<file path="src/rtl/axi_hdr_arb_pkg.sv">
// Shared types and width helpers for axi_stream_header_arbiter and its round-robin picker.
package axi_hdr_arb_pkg;

  typedef enum logic [1:0] {
    IDLE = 2'd0,
    HDR  = 2'd1,
    PKT  = 2'd2
  } hdr_arb_state_t;

  // Byte-count width; kept at least 1 bit so an 8-bit bus still has a legal port.
  function automatic int bcw_f(input int data_wd);
    return (data_wd / 8 > 1) ? $clog2(data_wd / 8) : 1;
  endfunction

  function automatic int keep_w_f(input int data_wd);
    return data_wd / 8;
  endfunction

endpackage

</file>
<file path="src/rtl/rr_arbiter.sv">
// Combinational round-robin pick: first requester strictly after ptr, wrapping modulo NUM_SRC.
module rr_arbiter #(
  parameter  int NUM_SRC = 4,
  localparam int IDW     = $clog2(NUM_SRC)
) (
  input  logic [NUM_SRC-1:0] req,
  input  logic [IDW-1:0]     ptr,
  output logic [NUM_SRC-1:0] gnt,
  output logic [IDW-1:0]     gnt_id,
  output logic               any
);

  logic [IDW-1:0] idx;

  // Walk from the farthest offset to the nearest so the nearest requester overwrites last.
  // NOTE: every always_comb output gets a default first, otherwise a latch is inferred.
  always_comb begin
    gnt    = '0;
    gnt_id = '0;
    idx    = '0;
    any    = |req;
    for (int off = NUM_SRC; off >= 1; off--) begin
      idx = IDW'((int'(ptr) + off) % NUM_SRC);
      if (req[idx]) begin
        gnt      = '0;
        gnt[idx] = 1'b1;
        gnt_id   = idx;
      end
    end
  end

endmodule

</file>
<file path="src/rtl/axi_stream_header_arbiter.sv">
// Round-robin owner of the header-insert port; grant is held until the inserted packet's last beat.
// Optional watchdog enabled by defining HDR_ARB_TIMEOUT_EN.
module axi_stream_header_arbiter
  import axi_hdr_arb_pkg::*;
#(
  parameter  int DATA_WD     = 16,
  parameter  int NUM_SRC     = 4,
  parameter  int TIMEOUT_CYC = 1024,
  localparam int BCW         = bcw_f(DATA_WD),
  localparam int KW          = keep_w_f(DATA_WD),
  localparam int IDW         = $clog2(NUM_SRC)
) (
  input  logic                   clk,
  input  logic                   rst,
  input  logic [NUM_SRC-1:0]     req_valid,
  input  logic [NUM_SRC*DATA_WD-1:0] req_data,
  input  logic [NUM_SRC*KW-1:0]  req_keep,
  input  logic [NUM_SRC*BCW-1:0] req_byte_cnt,
  output logic [NUM_SRC-1:0]     req_ready,
  output logic                   valid_insert,
  output logic [DATA_WD-1:0]     data_insert,
  output logic [KW-1:0]          keep_insert,
  output logic [BCW-1:0]         byte_insert_cnt,
  input  logic                   ready_insert,
  input  logic                   mon_valid,
  input  logic                   mon_ready,
  input  logic                   mon_last,
  output logic [IDW-1:0]         grant_id,
  output logic                   grant_active,
  output logic                   timeout_err
);

  if (NUM_SRC < 2 || NUM_SRC > 16) begin : g_bad_num_src
    $error("NUM_SRC must be in 2..16");
  end
  if (DATA_WD % 8 != 0) begin : g_bad_data_wd
    $error("DATA_WD must be a multiple of 8");
  end
  if (TIMEOUT_CYC < 2) begin : g_bad_timeout
    $error("TIMEOUT_CYC must be at least 2");
  end

  hdr_arb_state_t state_q, state_d;
  logic [IDW-1:0]     rr_ptr_q;
  logic [IDW-1:0]     grant_id_q;
  logic [DATA_WD-1:0] data_q;
  logic [KW-1:0]      keep_q;
  logic [BCW-1:0]     bcnt_q;

  logic [NUM_SRC-1:0] rr_gnt;
  logic [IDW-1:0]     rr_id;
  logic               rr_any;

  logic [DATA_WD-1:0] sel_data;
  logic [KW-1:0]      sel_keep;
  logic [BCW-1:0]     sel_bcnt;

  logic grant_fire;
  logic hdr_acc;
  logic pkt_done;
  logic timeout_hit;

  rr_arbiter #(.NUM_SRC(NUM_SRC)) u_rr (
    .req    (req_valid),
    .ptr    (rr_ptr_q),
    .gnt    (rr_gnt),
    .gnt_id (rr_id),
    .any    (rr_any)
  );

  // Gated by rst so no source sees an accept in a cycle whose capture is discarded.
  assign grant_fire = (state_q == IDLE) & rr_any & ~rst;
  assign hdr_acc    = (state_q == HDR) & ready_insert;
  assign pkt_done   = (state_q == PKT) & mon_valid & mon_ready & mon_last;

  always_comb begin
    sel_data = '0;
    sel_keep = '0;
    sel_bcnt = '0;
    for (int i = 0; i < NUM_SRC; i++) begin
      sel_data |= req_data[i*DATA_WD +: DATA_WD] & {DATA_WD{rr_gnt[i]}};
      sel_keep |= req_keep[i*KW +: KW]           & {KW{rr_gnt[i]}};
      sel_bcnt |= req_byte_cnt[i*BCW +: BCW]     & {BCW{rr_gnt[i]}};
    end
  end

  always_comb begin
    state_d = state_q;
    unique case (state_q)
      IDLE:    if (grant_fire) state_d = HDR;
      HDR:     if (hdr_acc)    state_d = PKT;
      PKT:     if (pkt_done)   state_d = IDLE;
      default:                 state_d = IDLE;
    endcase
    if (timeout_hit) state_d = IDLE;
  end

  // NOTE: sequential state uses non-blocking assignments so every register samples pre-edge values.
  // NOTE: header registers are reset too, because every output must read 0 straight after reset.
  always_ff @(posedge clk) begin
    if (rst) begin
      state_q    <= IDLE;
      rr_ptr_q   <= IDW'(NUM_SRC - 1);
      grant_id_q <= '0;
      data_q     <= '0;
      keep_q     <= '0;
      bcnt_q     <= '0;
    end else begin
      state_q <= state_d;
      if (grant_fire) begin
        rr_ptr_q   <= rr_id;
        grant_id_q <= rr_id;
        data_q     <= sel_data;
        keep_q     <= sel_keep;
        bcnt_q     <= sel_bcnt;
      end
    end
  end

`ifdef HDR_ARB_TIMEOUT_EN
  localparam int CW = (TIMEOUT_CYC > 2) ? $clog2(TIMEOUT_CYC) : 1;

  logic [CW-1:0] cnt_q;
  logic          timeout_q;

  // A completing last beat in the final cycle wins over the watchdog.
  assign timeout_hit = (state_q != IDLE) & (cnt_q == CW'(TIMEOUT_CYC - 1)) & ~pkt_done;

  always_ff @(posedge clk) begin
    if (rst) begin
      cnt_q     <= '0;
      timeout_q <= 1'b0;
    end else begin
      timeout_q <= timeout_hit;
      if (grant_fire)           cnt_q <= '0;
      else if (state_q != IDLE) cnt_q <= cnt_q + 1'b1;
    end
  end

  assign timeout_err = timeout_q;
`else
  assign timeout_hit = 1'b0;
  assign timeout_err = 1'b0;
`endif

  assign req_ready       = grant_fire ? rr_gnt : '0;
  assign valid_insert    = (state_q == HDR);
  assign grant_active    = (state_q != IDLE);
  assign data_insert     = data_q;
  assign keep_insert     = keep_q;
  assign byte_insert_cnt = bcnt_q;
  assign grant_id        = grant_id_q;

endmodule

</file>
<file path="config.mk">
export PLATFORM = ihp-sg13g2
export DESIGN_NAME = axi_stream_header_arbiter
export DESIGN_NICKNAME = d
export VERILOG_FILES = /design/src/rtl/axi_hdr_arb_pkg.sv /design/src/rtl/rr_arbiter.sv /design/src/rtl/axi_stream_header_arbiter.sv
export SDC_FILE = /design/constraint.sdc
export NUM_CORES = 1
export LEC_CHECK = 0
export BUFFER_PORTS_ARGS = -buffer_cell sg13g2_buf_2
export CELL_PAD_IN_SITES_DETAIL_PLACEMENT = 0
export CELL_PAD_IN_SITES_GLOBAL_PLACEMENT = 1
export CORE_ASPECT_RATIO = 1.2
export CORE_MARGIN = 20
export CORE_UTILIZATION = 36
export DETAILED_ROUTE_END_ITERATION = 10
export PLACE_DENSITY = 0.92
export SLEW_MARGIN = 25
export SYNTH_ARGS = -nofsm -noshare
export SYNTH_HDL_FRONTEND = slang
export SYNTH_SLANG_ARGS = --single-unit
</file>
<file path="constraint.sdc">
create_clock -name clk -period 2.9 [get_ports clk]
set_input_delay 0.29 -clock clk [delete_from_list [all_inputs] [get_ports clk]]
set_output_delay 0.29 -clock clk [all_outputs]
set_load 0.02 [all_outputs]
</file>
==> metrics.md, run 1 <==
| Metric | Value |
|---|---|
| Data required time at the worst endpoint | `2.61 ns` |
| Arrival time worst endpoint | `1.59 ns` |
| Antenna violations before repair | `0` |
| Number of cells on the worst reg-to-reg path | `6` |
| CP max FO | `8` |
| Placeable core area | `8300 µm²` |
| Number of global-route vias before repair | `1989` |
| Element type at the critical path end | `primary output` |
| Fin. max-slew vios | `0` |
| Pin count of the biggest net entering global routing | `9` |
| Via density per instance | `5.58` |
| Maximum clock frequency | `532 MHz` |
| Maximum vdd ir drop | `2780 µV` |
| Post-CTS resize count | `0` |
| Global routing usage summed across all routing layers | `0.0739` |
| Routability cong. | `0.569` |
| CTS buffer count | `5` |
| Leakage power of the design | `260 nW` |
| Fraction of the cycle the final worst path needs | `0.648` |
| CTS tree | `done` |
| TNS Setup | `0 ns` |
| Beginning of the worst hold path | `data_insert[15]$_SDFFE_PP0P_` |
| Iteration count of the initial detailed-routing pass | `4` |
| Die area | `17800 µm²` |
| Antenna-violating nets left | `0` |
| Number of unique standard cell types used by synthesis | `23` |
| Portion of synthesized cell area occupied by the leading cell type | `0.392` |
| Tap cells | `0` |
| Remaining routing DRC violations | `0` |
| Grt ovf | `0` |
| Final layout net count | `456` |
| Register bit total from synthesis | `25` |
| Hold crit path type | `reg2reg` |
| Setup repair after global routing missed its margin | `false` |
| Headroom to the max-slew limit | `0.821` |
| Number of I/O pins | `114` |
| Area leader, netlist | `dfrbpq_1` |
| Number of buffers between clock root and the deepest sink | `2` |
| Total routed wirelength | `9650 µm` |
| Layout cell share with drive strength beyond 1 | `0.315` |
| Skew-Pair Late Insertion Delay | `0.20 ns` |
| Max-fanout violation count | `0` |
| Worst R2R Start | `rr_ptr_q[1]$_SDFFE_PP1P_` |
| Max Cap Violations | `0` |
| Die height | `142 µm` |
| Sequential area share after synthesis | `0.392` |
| Shortest period the worst path allows | `1.88 ns` |
| Summed instance area of the synthesized netlist | `3120 µm²` |
| HPWL reported at the end of detailed placement | `8370 µm` |
| Cells taking the most area after synthesis | `dfrbpq_1, a221oi_1, a22oi_1` |
| Number of cell rows | `26` |
| Setup bufs post-CTS | `0` |
| 1st-iter DRT viols | `142` |
| Total of buffers placed on input and output ports | `112` |
| Critical path launch point type | `register` |
| Terminus of the critical flop-to-flop path | `data_insert[11]$_SDFFE_PP0P_` |
| Number of cells produced by synthesis | `226` |
| Library cell used as clock root buffer | `buf_4` |
| Final number of hold-violating endpoints | `0` |
| Startpoint-to-endpoint class of the critical path | `reg2out` |
| Cells on Worst Hold Path | `2` |
| R2r setup slk | `1.33 ns` |
| Hold WS | `0.306 ns` |
| Wire length of the first global-routing pass | `14100 µm` |
| Initial standard-cell utilization of the core | `0.376` |
| Final-report setup violation count | `0` |
| Clock Skews | `0.00654 ns` |
| Die width | `125 µm` |
| Area delta synth->final | `40.2%` |
| Hold-fix buffer count after cts | `0` |
| Maximum level of the CTS H-tree | `2` |
| Power Dens Cells | `229 nW/µm²` |
| Measured slew at the worst slew-check pin | `0.449 ns` |
| Yosys warning count | `1` |
| Clk sink count | `25` |
| Worst Hold Path EP | `data_insert[15]$_SDFFE_PP0P_` |
| Post-CTS clock slew at the launch and capture registers of the worst setup and hold paths | `0.05 ns` |
| Result of the run | `complete, no violations` |
| Count of antenna diodes in the layout | `0` |
| Average size of a mapped cell | `13.8 µm²` |
| Vias after detailed routing | `2071` |
| Average wire length per cell after detail routing | `26.0 µm` |
[layer usage]
metal	GRT usage	up-vias	wire length, µm
Metal1	-	1107	-
Metal2	0.216	883	5590
Metal3	0.0965	81	3650
Metal4	0	0	421
Metal5	0	-	0
[cell usage after synthesis, drive strengths merged]
cell type	instances
tielo	1
nand2	25
a22oi	20
nor3	6
buf	23
nor2	23
or2	2
tiehi	1
dfrbpq	25
mux2	1
a21oi	6
nor4	1
a21o	2
nor2b	4
and2	3
nand4	1
nand3b	1
a221oi	40
inv	28
nand2b	5
o21ai	8
[sequential cells by signal, indices dropped and copies added (netlist names)]
| name | count |
|---|---|
| data_insert | 16 |
| byte_insert_cnt | 1 |
| grant_id | 2 |
| keep_insert | 2 |
| state_q | 2 |
| rr_ptr_q | 2 |
[cell type report]
type	count	area, µm²
clock buffer	5	72.6
clock inverter	3	16.3
fill	530	3920
inverter	28	152
multi-input combinational	148	1530
sequential	25	1220
tie	26	189
timing repair buffer	136	1190
[stage by stage]
stage / power, mW / cells / area (µm²) / util / setup WS [ns]
2_1_floorplan: 0.742 / 250 / 3300 / - / 1.55
3_3_place_gp: 0.861 / 363 / 4290 / 0.517 / 1.12
3_5_place_dp: 0.867 / 363 / 4290 / 0.517 / 1.06
4_1_cts: 1.01 / 371 / 4380 / 0.527 / 0.986
5_1_grt: 1.06 / 371 / 4380 / 0.527 / 0.820
6_report: 1.00 / 371 / 4380 / 0.527 / 1.02
[critical path, cell delays in order (launching register included)]
cell,delay [ns]
dfrbpq_1,0.22
buf_1,0.15
a21o_1,0.13
a221oi_1,0.38
buf_1,0.25
inv_1,0.06
nor3_1,0.08
buf_2,0.13
[placed cells by master, fill, tap and decap left out, drive strengths merged]
master  synthesis  layout
a21o            2       2
a21oi           6       6
a221oi         40      40
a22oi          20      20
and2            3       3
buf            23     141
dfrbpq         25      25
inv            28      31
mux2            1       1
nand2          25      25
nand2b          5       5
nand3b          1       1
nand4           1       1
nor2           23      23
nor2b           4       4
nor3            6       6
nor4            1       1
o21ai           8       8
or2             2       2
tiehi           1      25
tielo           1       1
[power breakdown]
group | internal, mW | switching, mW
Clock | 0.0669 | 0.0774
Combinational | 0.127 | 0.176
Sequential | 0.535 | 0.0192
Total | 0.729 | 0.272
[worst max path at each step]
stage,slack [ns],to,depth (start not counted),start
6_report,1.02,req_ready[2],7,rr_ptr_q[1]$_SDFFE_PP1P_
5_1_grt,0.82,req_ready[2],7,rr_ptr_q[1]$_SDFFE_PP1P_
4_1_cts,0.99,req_ready[2],7,rr_ptr_q[1]$_SDFFE_PP1P_
3_5_place_dp,1.06,data_insert[15]$_SDFFE_PP0P_,8,req_valid[1]
3_3_place_gp,1.12,keep_insert[1]$_SDFFE_PP0P_,8,req_valid[1]
2_1_floorplan,1.55,req_ready[2],6,req_valid[0]
[logic make-up (layout without fill, tap and decap cells)]
family	count (synthesis)	in the layout	share of synthesized area
buf+inv	51	172	0.112
compound gates	76	76	0.304
simple gates	71	71	0.181
flops	25	25	0.392
other cells	2	26	0.00465
mux	1	1	0.00581
Note: power is estimated with default switching activity, not from simulation.
==> run 2: changes to the inputs <==
--- a/config.mk
+++ b/config.mk
@@ -5,14 +5,15 @@
 export SDC_FILE = /design/constraint.sdc
 export NUM_CORES = 1
 export LEC_CHECK = 0
+export ABC_AREA = 1
 export BUFFER_PORTS_ARGS = -buffer_cell sg13g2_buf_2
 export CELL_PAD_IN_SITES_DETAIL_PLACEMENT = 0
 export CELL_PAD_IN_SITES_GLOBAL_PLACEMENT = 1
 export CORE_ASPECT_RATIO = 1.2
 export CORE_MARGIN = 20
-export CORE_UTILIZATION = 36
+export CORE_UTILIZATION = 35
 export DETAILED_ROUTE_END_ITERATION = 10
-export PLACE_DENSITY = 0.92
+export PLACE_DENSITY = 0.87
 export SLEW_MARGIN = 25
 export SYNTH_ARGS = -nofsm -noshare
 export SYNTH_HDL_FRONTEND = slang
==> constraint.sdc (replaced) <==
create_clock -name clk -period 1.95 [get_ports clk]
set_input_delay 0.195 -clock clk [delete_from_list [all_inputs] [get_ports clk]]
set_output_delay 0.195 -clock clk [all_outputs]
set_load 0.02 [all_outputs]
==> run 2 against run 1 <==
Core utilization down 4.1 points; setup slack worse by 0.76 ns; area after synthesis up 19%; critical path type is now reg2reg; critical endpoint is now data_insert[10]$_SDFFE_PP0P_; highest routed layer unchanged.
==> metrics.md, run 2 <==
| Metric | Value |
|---|---|
| Result of the run | `complete, no violations (unchanged)` |
| Maximum clock frequency | `593 MHz` |
| Average size of a mapped cell | `12.3 µm² (was 13.8 µm²)` |
| Power Dens Cells | `565 nW/µm² (was 229 nW/µm²)` |
| Number of I/O pins | `114 (unchanged)` |
| Final number of hold-violating endpoints | `0 (unchanged)` |
| Count of antenna diodes in the layout | `0 (unchanged)` |
| Setup repair after global routing missed its margin | `false (unchanged)` |
| Sequential area share after synthesis | `0.330 (was 0.392)` |
| Simple-gate share of the synthesized area | `0.418 (was 0.181)` |
| Number of global-route vias before repair | `2433 (was 1989)` |
| Vias after detailed routing | `2388 (was 2071)` |
| Hold WS | `0.166 ns (was 0.306 ns)` |
| Startpoint-to-endpoint class of the critical path | `reg2reg (was reg2out)` |
| R2r setup slk | `0.26 ns (was 1.33 ns)` |
| Fraction of the cycle the final worst path needs | `0.864` |
| Final layout net count | `538 (was 456)` |
| Cells on Worst Hold Path | `2 (unchanged)` |
| Worst R2R Start | `state_q[0]$_SDFFE_PP0P_ (was rr_ptr_q[1]$_SDFFE_PP1P_)` |
| Average wire length per cell after detail routing | `23.5 µm (was 26.0 µm)` |
| Summed instance area of the synthesized netlist | `3710 µm² (was 3120 µm²)` |
| Shortest period the worst path allows | `1.69 ns` |
| Placeable core area | `10300 µm² (was 8300 µm²)` |
| Max-fanout violation count | `0 (unchanged)` |
| Data required time at the worst endpoint | `2.04 ns (was 2.61 ns)` |
| TNS Setup | `0 ns (unchanged)` |
| Arrival time worst endpoint | `1.77 ns (was 1.59 ns)` |
| Delay of the slowest critical-path stage | `0.25 ns (was 0.38 ns)` |
| Number of cells on the worst reg-to-reg path | `12 (was 6)` |
| Measured slew at the worst slew-check pin | `0.291 ns (was 0.449 ns)` |
| Combinational family with the most area after synthesis | `simple AND/OR/NAND/NOR gates (was compound AO/OA/AOI/OAI gates)` |
| Antenna violations before repair | `0 (unchanged)` |
| Routability cong. | `0.590 (was 0.569)` |
| Capturing instance or port of the critical path | `data_insert[10]$_SDFFE_PP0P_ (was req_ready[2])` |
| Number of cells produced by synthesis | `302 (was 226)` |
| Via density per instance | `5.27 (was 5.58)` |
| Clock Skews | `0.00263 ns (was 0.00654 ns)` |
| Flip-flop count of the largest register after layout | `16 (unchanged)` |
| Commonest non-fill, non-tap cells in the layout | `buf_2, nand2_1, nor2b_1, a21oi_1 (was buf_2, a221oi_1, inv_1)` |
| Total of buffers placed on input and output ports | `112 (unchanged)` |
| Most common library cell in the layout ignoring fill and taps | `buf_2 (unchanged)` |
| Area delta synth->final | `34.4% (was 40.2%)` |
| Pin count of the biggest net entering global routing | `9 (unchanged)` |
| Grt ovf | `0 (unchanged)` |
| CTS tree | `done (unchanged)` |
| HPWL reported at the end of detailed placement | `9140 µm (was 8370 µm)` |
| Number of cell rows | `29 (was 26)` |
| Comb power frac | `0.542 (was 0.302)` |
| Iteration count of the initial detailed-routing pass | `4 (unchanged)` |
| Wire length of the first global-routing pass | `16200 µm (was 14100 µm)` |
| Utilization after layout | `0.486 (was 0.527)` |
| Hold-fix buffer count after cts | `0 (unchanged)` |
| Fraction of power spent switching nets | `0.393 (was 0.272)` |
| Global routing usage summed across all routing layers | `0.0715 (was 0.0739)` |
| Number of unique standard cell types used by synthesis | `28 (was 23)` |
| Synthesized-area fraction occupied by xor and xnor cells | `0.00391 (was 0)` |
| Worst-path cell chain | `inv_1, nand2_1, nor2_1, inv_1, nor2_1, inv_1, buf_1, buf_1, a21oi_1, nand3_1, nor2b_1, nor2b_1 (was buf_1, a21o_1, a221oi_1, buf_1, inv_1, nor3_1, buf_2)` |
| Antenna-violating nets left | `0 (unchanged)` |
| Total routed wirelength | `10700 µm (was 9650 µm)` |
| Beginning of the worst hold path | `rst (was data_insert[15]$_SDFFE_PP0P_)` |
| Cells taking the most area after synthesis | `dfrbpq_1, nand2_1, nor2b_1 (was dfrbpq_1, a221oi_1, a22oi_1)` |
| Part of the total power dissipated in sequential elements | `0.382 (was 0.554)` |
| Kind of cell adding the most delay to the critical path | `buffers and inverters (unchanged)` |
| Library cell used as clock root buffer | `buf_4 (unchanged)` |
| Crit path top cell by count | `inv_1 (was buf_1)` |
| Die width | `134 µm (was 125 µm)` |
| Die area | `20500 µm² (was 17800 µm²)` |
| CTS buffer count | `5 (unchanged)` |
| Complex-gate fraction of the synthesized area | `0.176 (was 0.304)` |
| Final-report setup violation count | `0 (unchanged)` |
| Critical path launch point type | `register (unchanged)` |
| Terminus of the critical flop-to-flop path | `data_insert[10]$_SDFFE_PP0P_ (was data_insert[11]$_SDFFE_PP0P_)` |
| Die height | `153 µm (was 142 µm)` |
| Layout cell share with drive strength beyond 1 | `0.320 (was 0.315)` |
| Predominant post-synthesis flop cell | `dfrbpq_1 (unchanged)` |
| Tap cells | `0 (unchanged)` |
| Maximum vdd ir drop | `6520 µV (was 2780 µV)` |
| Area of combinational cells with multiple inputs | `2220 µm² (was 1530 µm²)` |
| Portion of synthesized cell area occupied by the leading cell type | `0.330 (was 0.392)` |
| Proportion of synthesized area in mux cells | `0 (was 0.00581)` |
| Number of filler cells placed in the layout | `690 (was 530)` |
| Crit path launch | `state_q[0]$_SDFFE_PP0P_ (was rr_ptr_q[1]$_SDFFE_PP1P_)` |
| Clk sink count | `25 (unchanged)` |
| Cell-internal power | `1.71 mW (was 0.729 mW)` |
| Skew-Pair Late Insertion Delay | `0.19 ns (was 0.20 ns)` |
| Path length in cells of the critical path | `12 (was 7)` |
| Post-layout power | `2.82 mW (was 1.00 mW)` |
| Yosys warning count | `1 (unchanged)` |
| Post-CTS clock slew at the launch and capture registers of the worst setup and hold paths | `0.05 ns (about the same)` |
| Area leader, netlist | `dfrbpq_1 (unchanged)` |
| Number of buffers between clock root and the deepest sink | `2 (unchanged)` |
| Initial standard-cell utilization of the core | `0.362 (was 0.376)` |
| Remaining routing DRC violations | `0 (unchanged)` |
| Register bit total from synthesis | `25 (unchanged)` |
| Cell types with the highest counts after synthesis | `nand2_1, nor2b_1, a21oi_1 (was a221oi_1, inv_1, dfrbpq_1, nand2_1, nor2_1)` |
| Switching power summed over all nets | `1.11 mW (was 0.272 mW)` |
| Clock share of power | `0.076 (was 0.144)` |
| CP max FO | `8 (unchanged)` |
| Hold crit path type | `in2reg (was reg2reg)` |
| Element type at the critical path end | `register (was primary output)` |
| Cell with the most instances after synthesis | `nand2_1 (was a221oi_1)` |
| Leakage power of the design | `343 nW (was 260 nW)` |
| Buffers & Inverters on Critical Path | `5 (was 4)` |
| Max Cap Violations | `0 (unchanged)` |
| 1st-iter DRT viols | `127 (was 142)` |
| FF+latch area | `1220 µm² (unchanged)` |
| CP max stage cell | `nor2_1 (was a221oi_1)` |
| Fin. max-slew vios | `0 (unchanged)` |
| Maximum level of the CTS H-tree | `2 (unchanged)` |
| Headroom to the max-slew limit | `0.884 (was 0.821)` |
run 2: changes by cell type after synthesis, moves of 5 or more:
cell      delta
nand2_1     +56
a221oi_1    -40
nor2b_1     +36
nand3_1     +24
a21oi_1     +23
a21o_1      +19
nand2_2     +18
a22oi_1     -17
inv_1       -15
nor2_1      -14
buf_2        -7
buf_1        -6
nor3_1       -5
run 2: how the worst min path moves through the flow:
stage | to | slack (ns)
6_report | state_q[1]$_SDFFE_PP0P_ | 0.17
4_1_cts | state_q[1]$_SDFFE_PP0P_ | 0.15
3_5_place_dp | grant_id[0]$_SDFFE_PP0P_ | 0.29
5_1_grt | state_q[1]$_SDFFE_PP0P_ | 0.15
2_1_floorplan | state_q[1]$_SDFFE_PP0P_ | 0.25
3_3_place_gp | grant_id[1]$_SDFFE_PP0P_ | 0.29
run 2: cells by family after synthesis:
family                 count (synthesis)
other                                  2
AO/OA/AOI/OAI                         62
buffers and inverters                 29
AND/OR/NAND/NOR                      183
flip-flops                            25
XOR/XNOR                               1
run 2: power by group through the flow:
stage	sequential, mW	combinational, mW	clock (mW)
2_1_floorplan	1.18	0.977	0
3_3_place_gp	1.08	1.53	0
3_5_place_dp	1.09	1.53	0
4_1_cts	1.08	1.53	0.225
5_1_grt	1.10	1.70	0.243
6_report	1.08	1.53	0.215
run 2: metal layers:
layer   part of all wire  routed length, µm  GRT usage  vias up
Metal1                 -                  -          -     1280
Metal2              0.55               5890      0.190     1046
Metal3              0.41               4380      0.106       62
Metal4             0.036                384          0        0
Metal5                 0                  0          0        -
run 2: final cells by class:
class / count / area share
multi-input combinational: 246 / 0.445
sequential: 25 / 0.246
timing repair buffer: 132 / 0.234
tie: 26 / 0.0378
inverter: 16 / 0.0200
clock buffer: 5 / 0.0146
clock inverter: 3 / 0.00327
run 2: metrics by stage:
step / setup WS, ns / cells / instance area, µm²
after global routing: 0.0396 / 453 / 4990
after detailed placement: 0.195 / 445 / 4900
after CTS: 0.170 / 453 / 4990
after global placement: 0.190 / 445 / 4900
after floorplan: 0.634 / 326 / 3890
final: 0.265 / 453 / 4990
run 2: what timing repair did:
item | 4_1_cts | 5_1_grt
hold endpoints to repair | 0 | 0
setup endpoints to repair | 0 | 4
setup buffers | 0 | 0
gates resized for setup | 0 | 1
==> run 3: changes to the inputs <==
--- a/config.mk
+++ b/config.mk
@@ -5,15 +5,14 @@
 export SDC_FILE = /design/constraint.sdc
 export NUM_CORES = 1
 export LEC_CHECK = 0
-export ABC_AREA = 1
 export BUFFER_PORTS_ARGS = -buffer_cell sg13g2_buf_2
 export CELL_PAD_IN_SITES_DETAIL_PLACEMENT = 0
 export CELL_PAD_IN_SITES_GLOBAL_PLACEMENT = 1
 export CORE_ASPECT_RATIO = 1.2
 export CORE_MARGIN = 20
-export CORE_UTILIZATION = 35
+export CORE_UTILIZATION = 33
 export DETAILED_ROUTE_END_ITERATION = 10
-export PLACE_DENSITY = 0.87
+export PLACE_DENSITY = 0.86
 export SLEW_MARGIN = 25
 export SYNTH_ARGS = -nofsm -noshare
 export SYNTH_HDL_FRONTEND = slang
==> run 3 against run 2 <==
Total power fell by 47%; count of clock-buffer cells in the layout unchanged; critical path depth fell by 6; setup slack improved by 0.076 ns; largest cell class unchanged; critical path type is now reg2out; global-route usage barely moved; sequential share of layout area increased by 3.3 points; maximum frequency is 4.7% higher; highest routed layer unchanged; sequential cell count did not move; combinational power fell by 70%; critical endpoint is now req_ready[2]; wire length down 6.0%; worst hold slack improved by 0.015 ns; design area is 12% lower.
==> metrics.md, run 3 (same netlist as run 1, synthesis figures left out) <==
| Metric | Value |
|---|---|
| Total routed wirelength | `10000 µm (was 10700 µm)` |
| Critical path launch point type | `register (unchanged)` |
| Placed Cells | `366 (was 445)` |
| CTS tree | `done (unchanged)` |
| Arrival time worst endpoint | `1.41 ns (was 1.77 ns)` |
| Leakage power of the design | `301 nW (was 343 nW)` |
| Non-filler cells in the finished layout | `374 (was 453)` |
| CP max FO | `7 (was 8)` |
| Initial standard-cell utilization of the core | `0.346 (was 0.362)` |
| Flip-flop count of the largest register after layout | `16 (unchanged)` |
| Clock Skews | `0.00782 ns (was 0.00263 ns)` |
| Hold crit path type | `in2reg (unchanged)` |
| Tap cells | `0 (unchanged)` |
| Remaining routing DRC violations | `0 (unchanged)` |
| Global routing usage summed across all routing layers | `0.0719 (was 0.0715)` |
| Grt ovf | `0 (unchanged)` |
| Vias after detailed routing | `2114 (was 2388)` |
| Layout cell share with drive strength beyond 1 | `0.318 (was 0.320)` |
| Max-fanout violation count | `0 (unchanged)` |
| Library cell used as clock root buffer | `buf_4 (unchanged)` |
| Number of cell rows | `27 (was 29)` |
| Placeable core area | `9010 µm² (was 10300 µm²)` |
| Wire length of the first global-routing pass | `14800 µm (was 16200 µm)` |
| Maximum level of the CTS H-tree | `2 (unchanged)` |
| Total of buffers placed on input and output ports | `112 (unchanged)` |
| Iteration count of the initial detailed-routing pass | `4 (unchanged)` |
| Clk sink count | `25 (unchanged)` |
| Shortest period the worst path allows | `1.61 ns (was 1.69 ns)` |
| Commonest non-fill, non-tap cells in the layout | `buf_2, a221oi_1, inv_1 (was buf_2, nand2_1, nor2b_1, a21oi_1)` |
| Number of global-route vias before repair | `2109 (was 2433)` |
| TNS Setup | `0 ns (unchanged)` |
| Worst R2R Start | `rr_ptr_q[1]$_SDFFE_PP1P_ (was state_q[0]$_SDFFE_PP0P_)` |
| Max Cap Violations | `0 (unchanged)` |
| Antenna violations before repair | `0 (unchanged)` |
| Routability cong. | `0.502 (was 0.590)` |
| Startpoint-to-endpoint class of the critical path | `reg2out (was reg2reg)` |
| Setup bufs post-CTS | `0 (unchanged)` |
| Fraction of the cycle the final worst path needs | `0.825 (was 0.864)` |
| Antenna-violating nets left | `0 (unchanged)` |
| HPWL reported at the end of detailed placement | `8590 µm (was 9140 µm)` |
| Skew-Pair Late Insertion Delay | `0.20 ns (was 0.19 ns)` |
| Maximum clock frequency | `622 MHz (was 593 MHz)` |
| Number of filler cells placed in the layout | `588 (was 690)` |
| Die width | `129 µm (was 134 µm)` |
| Die height | `147 µm (was 153 µm)` |
| 1st-iter DRT viols | `141 (was 127)` |
| Measured slew at the worst slew-check pin | `0.493 ns (was 0.291 ns)` |
| Die area | `18900 µm² (was 20500 µm²)` |
| Post-CTS clock slew at the launch and capture registers of the worst setup and hold paths | `0.06 ns (was 0.05 ns)` |
| Number of I/O pins | `114 (unchanged)` |
| Average wire length per cell after detail routing | `26.8 µm (was 23.5 µm)` |
| Final-report setup violation count | `0 (unchanged)` |
| Hold-fix buffer count after cts | `0 (unchanged)` |
| Final layout net count | `459 (was 538)` |
| Fin. max-slew vios | `0 (unchanged)` |
| Power Dens Cells | `342 nW/µm² (was 565 nW/µm²)` |
| CTS buffer count | `5 (unchanged)` |
| Maximum vdd ir drop | `2540 µV (was 6520 µV)` |
| Count of antenna diodes in the layout | `0 (unchanged)` |
| Via density per instance | `5.65 (was 5.27)` |
| Setup repair after global routing missed its margin | `false (unchanged)` |
| Final number of hold-violating endpoints | `0 (unchanged)` |
| Number of buffers between clock root and the deepest sink | `2 (unchanged)` |
| Data required time at the worst endpoint | `1.75 ns (was 2.04 ns)` |
| Result of the run | `complete, no violations (unchanged)` |
| Element type at the critical path end | `primary output (was register)` |
| Most common library cell in the layout ignoring fill and taps | `buf_2 (unchanged)` |
| Post-CTS resize count | `0 (unchanged)` |
| Headroom to the max-slew limit | `0.803 (was 0.884)` |
| Beginning of the worst hold path | `rst (unchanged)` |
| Crit path launch | `rr_ptr_q[1]$_SDFFE_PP1P_ (was state_q[0]$_SDFFE_PP0P_)` |
| Area delta synth->final | `41.0% (was 34.4%)` |
| Pin count of the biggest net entering global routing | `9 (unchanged)` |
## run 3: where the power goes
group	switching, mW	total [mW]	internal [mW]
Clock	0.122	0.222	0.0997
Combinational	0.267	0.461	0.194
Sequential	0.0292	0.825	0.796
Total	0.418	1.51	1.09
## run 3: final cells by class
class                      instances  area, µm²  share of cell area
clock buffer                       5       72.6              0.0165
clock inverter                     3       16.3             0.00371
inverter                          28        152              0.0346
multi-input combinational        148       1530               0.348
sequential                        25       1220               0.278
tie                               26        189              0.0429
timing repair buffer             139       1220               0.276
## run 3: worst max-delay path: stages (launching register included)
cell      delay, ns
dfrbpq_1       0.22
buf_1          0.13
a21o_1         0.13
a221oi_1       0.41
inv_1          0.09
nor3_1         0.09
buf_2          0.14
## run 3: through the flow
stage          hold WS, ns   util  power [mW]  setup WS [ns]  instance area (µm²)
5_1_grt              0.170  0.489        1.59          0.179                 4400
4_1_cts              0.173  0.489        1.52          0.323                 4400
3_5_place_dp         0.297  0.479        1.30          0.324                 4310
3_3_place_gp         0.289  0.479        1.29          0.361                 4310
6_report             0.181  0.489        1.51          0.341                 4400
2_1_floorplan        0.297      -        1.10          0.790                 3300
## run 3: routing by layer
metal   GRT usage  wire [µm]
Metal4          0        268
Metal5          0          0
Metal3     0.0903       3680
Metal2      0.210       6070
## run 3: final timing paths
path / slack, ns / endpoint / cells past startpoint
worst max-delay path: 0.34 / req_ready[2] / 6
worst min-delay path: 0.18 / grant_id[1]$_SDFFE_PP0P_ / 2
worst max register to register: 0.36 / data_insert[12]$_SDFFE_PP0P_ / 6
worst min register to register: 0.31 / data_insert[15]$_SDFFE_PP0P_ / 2
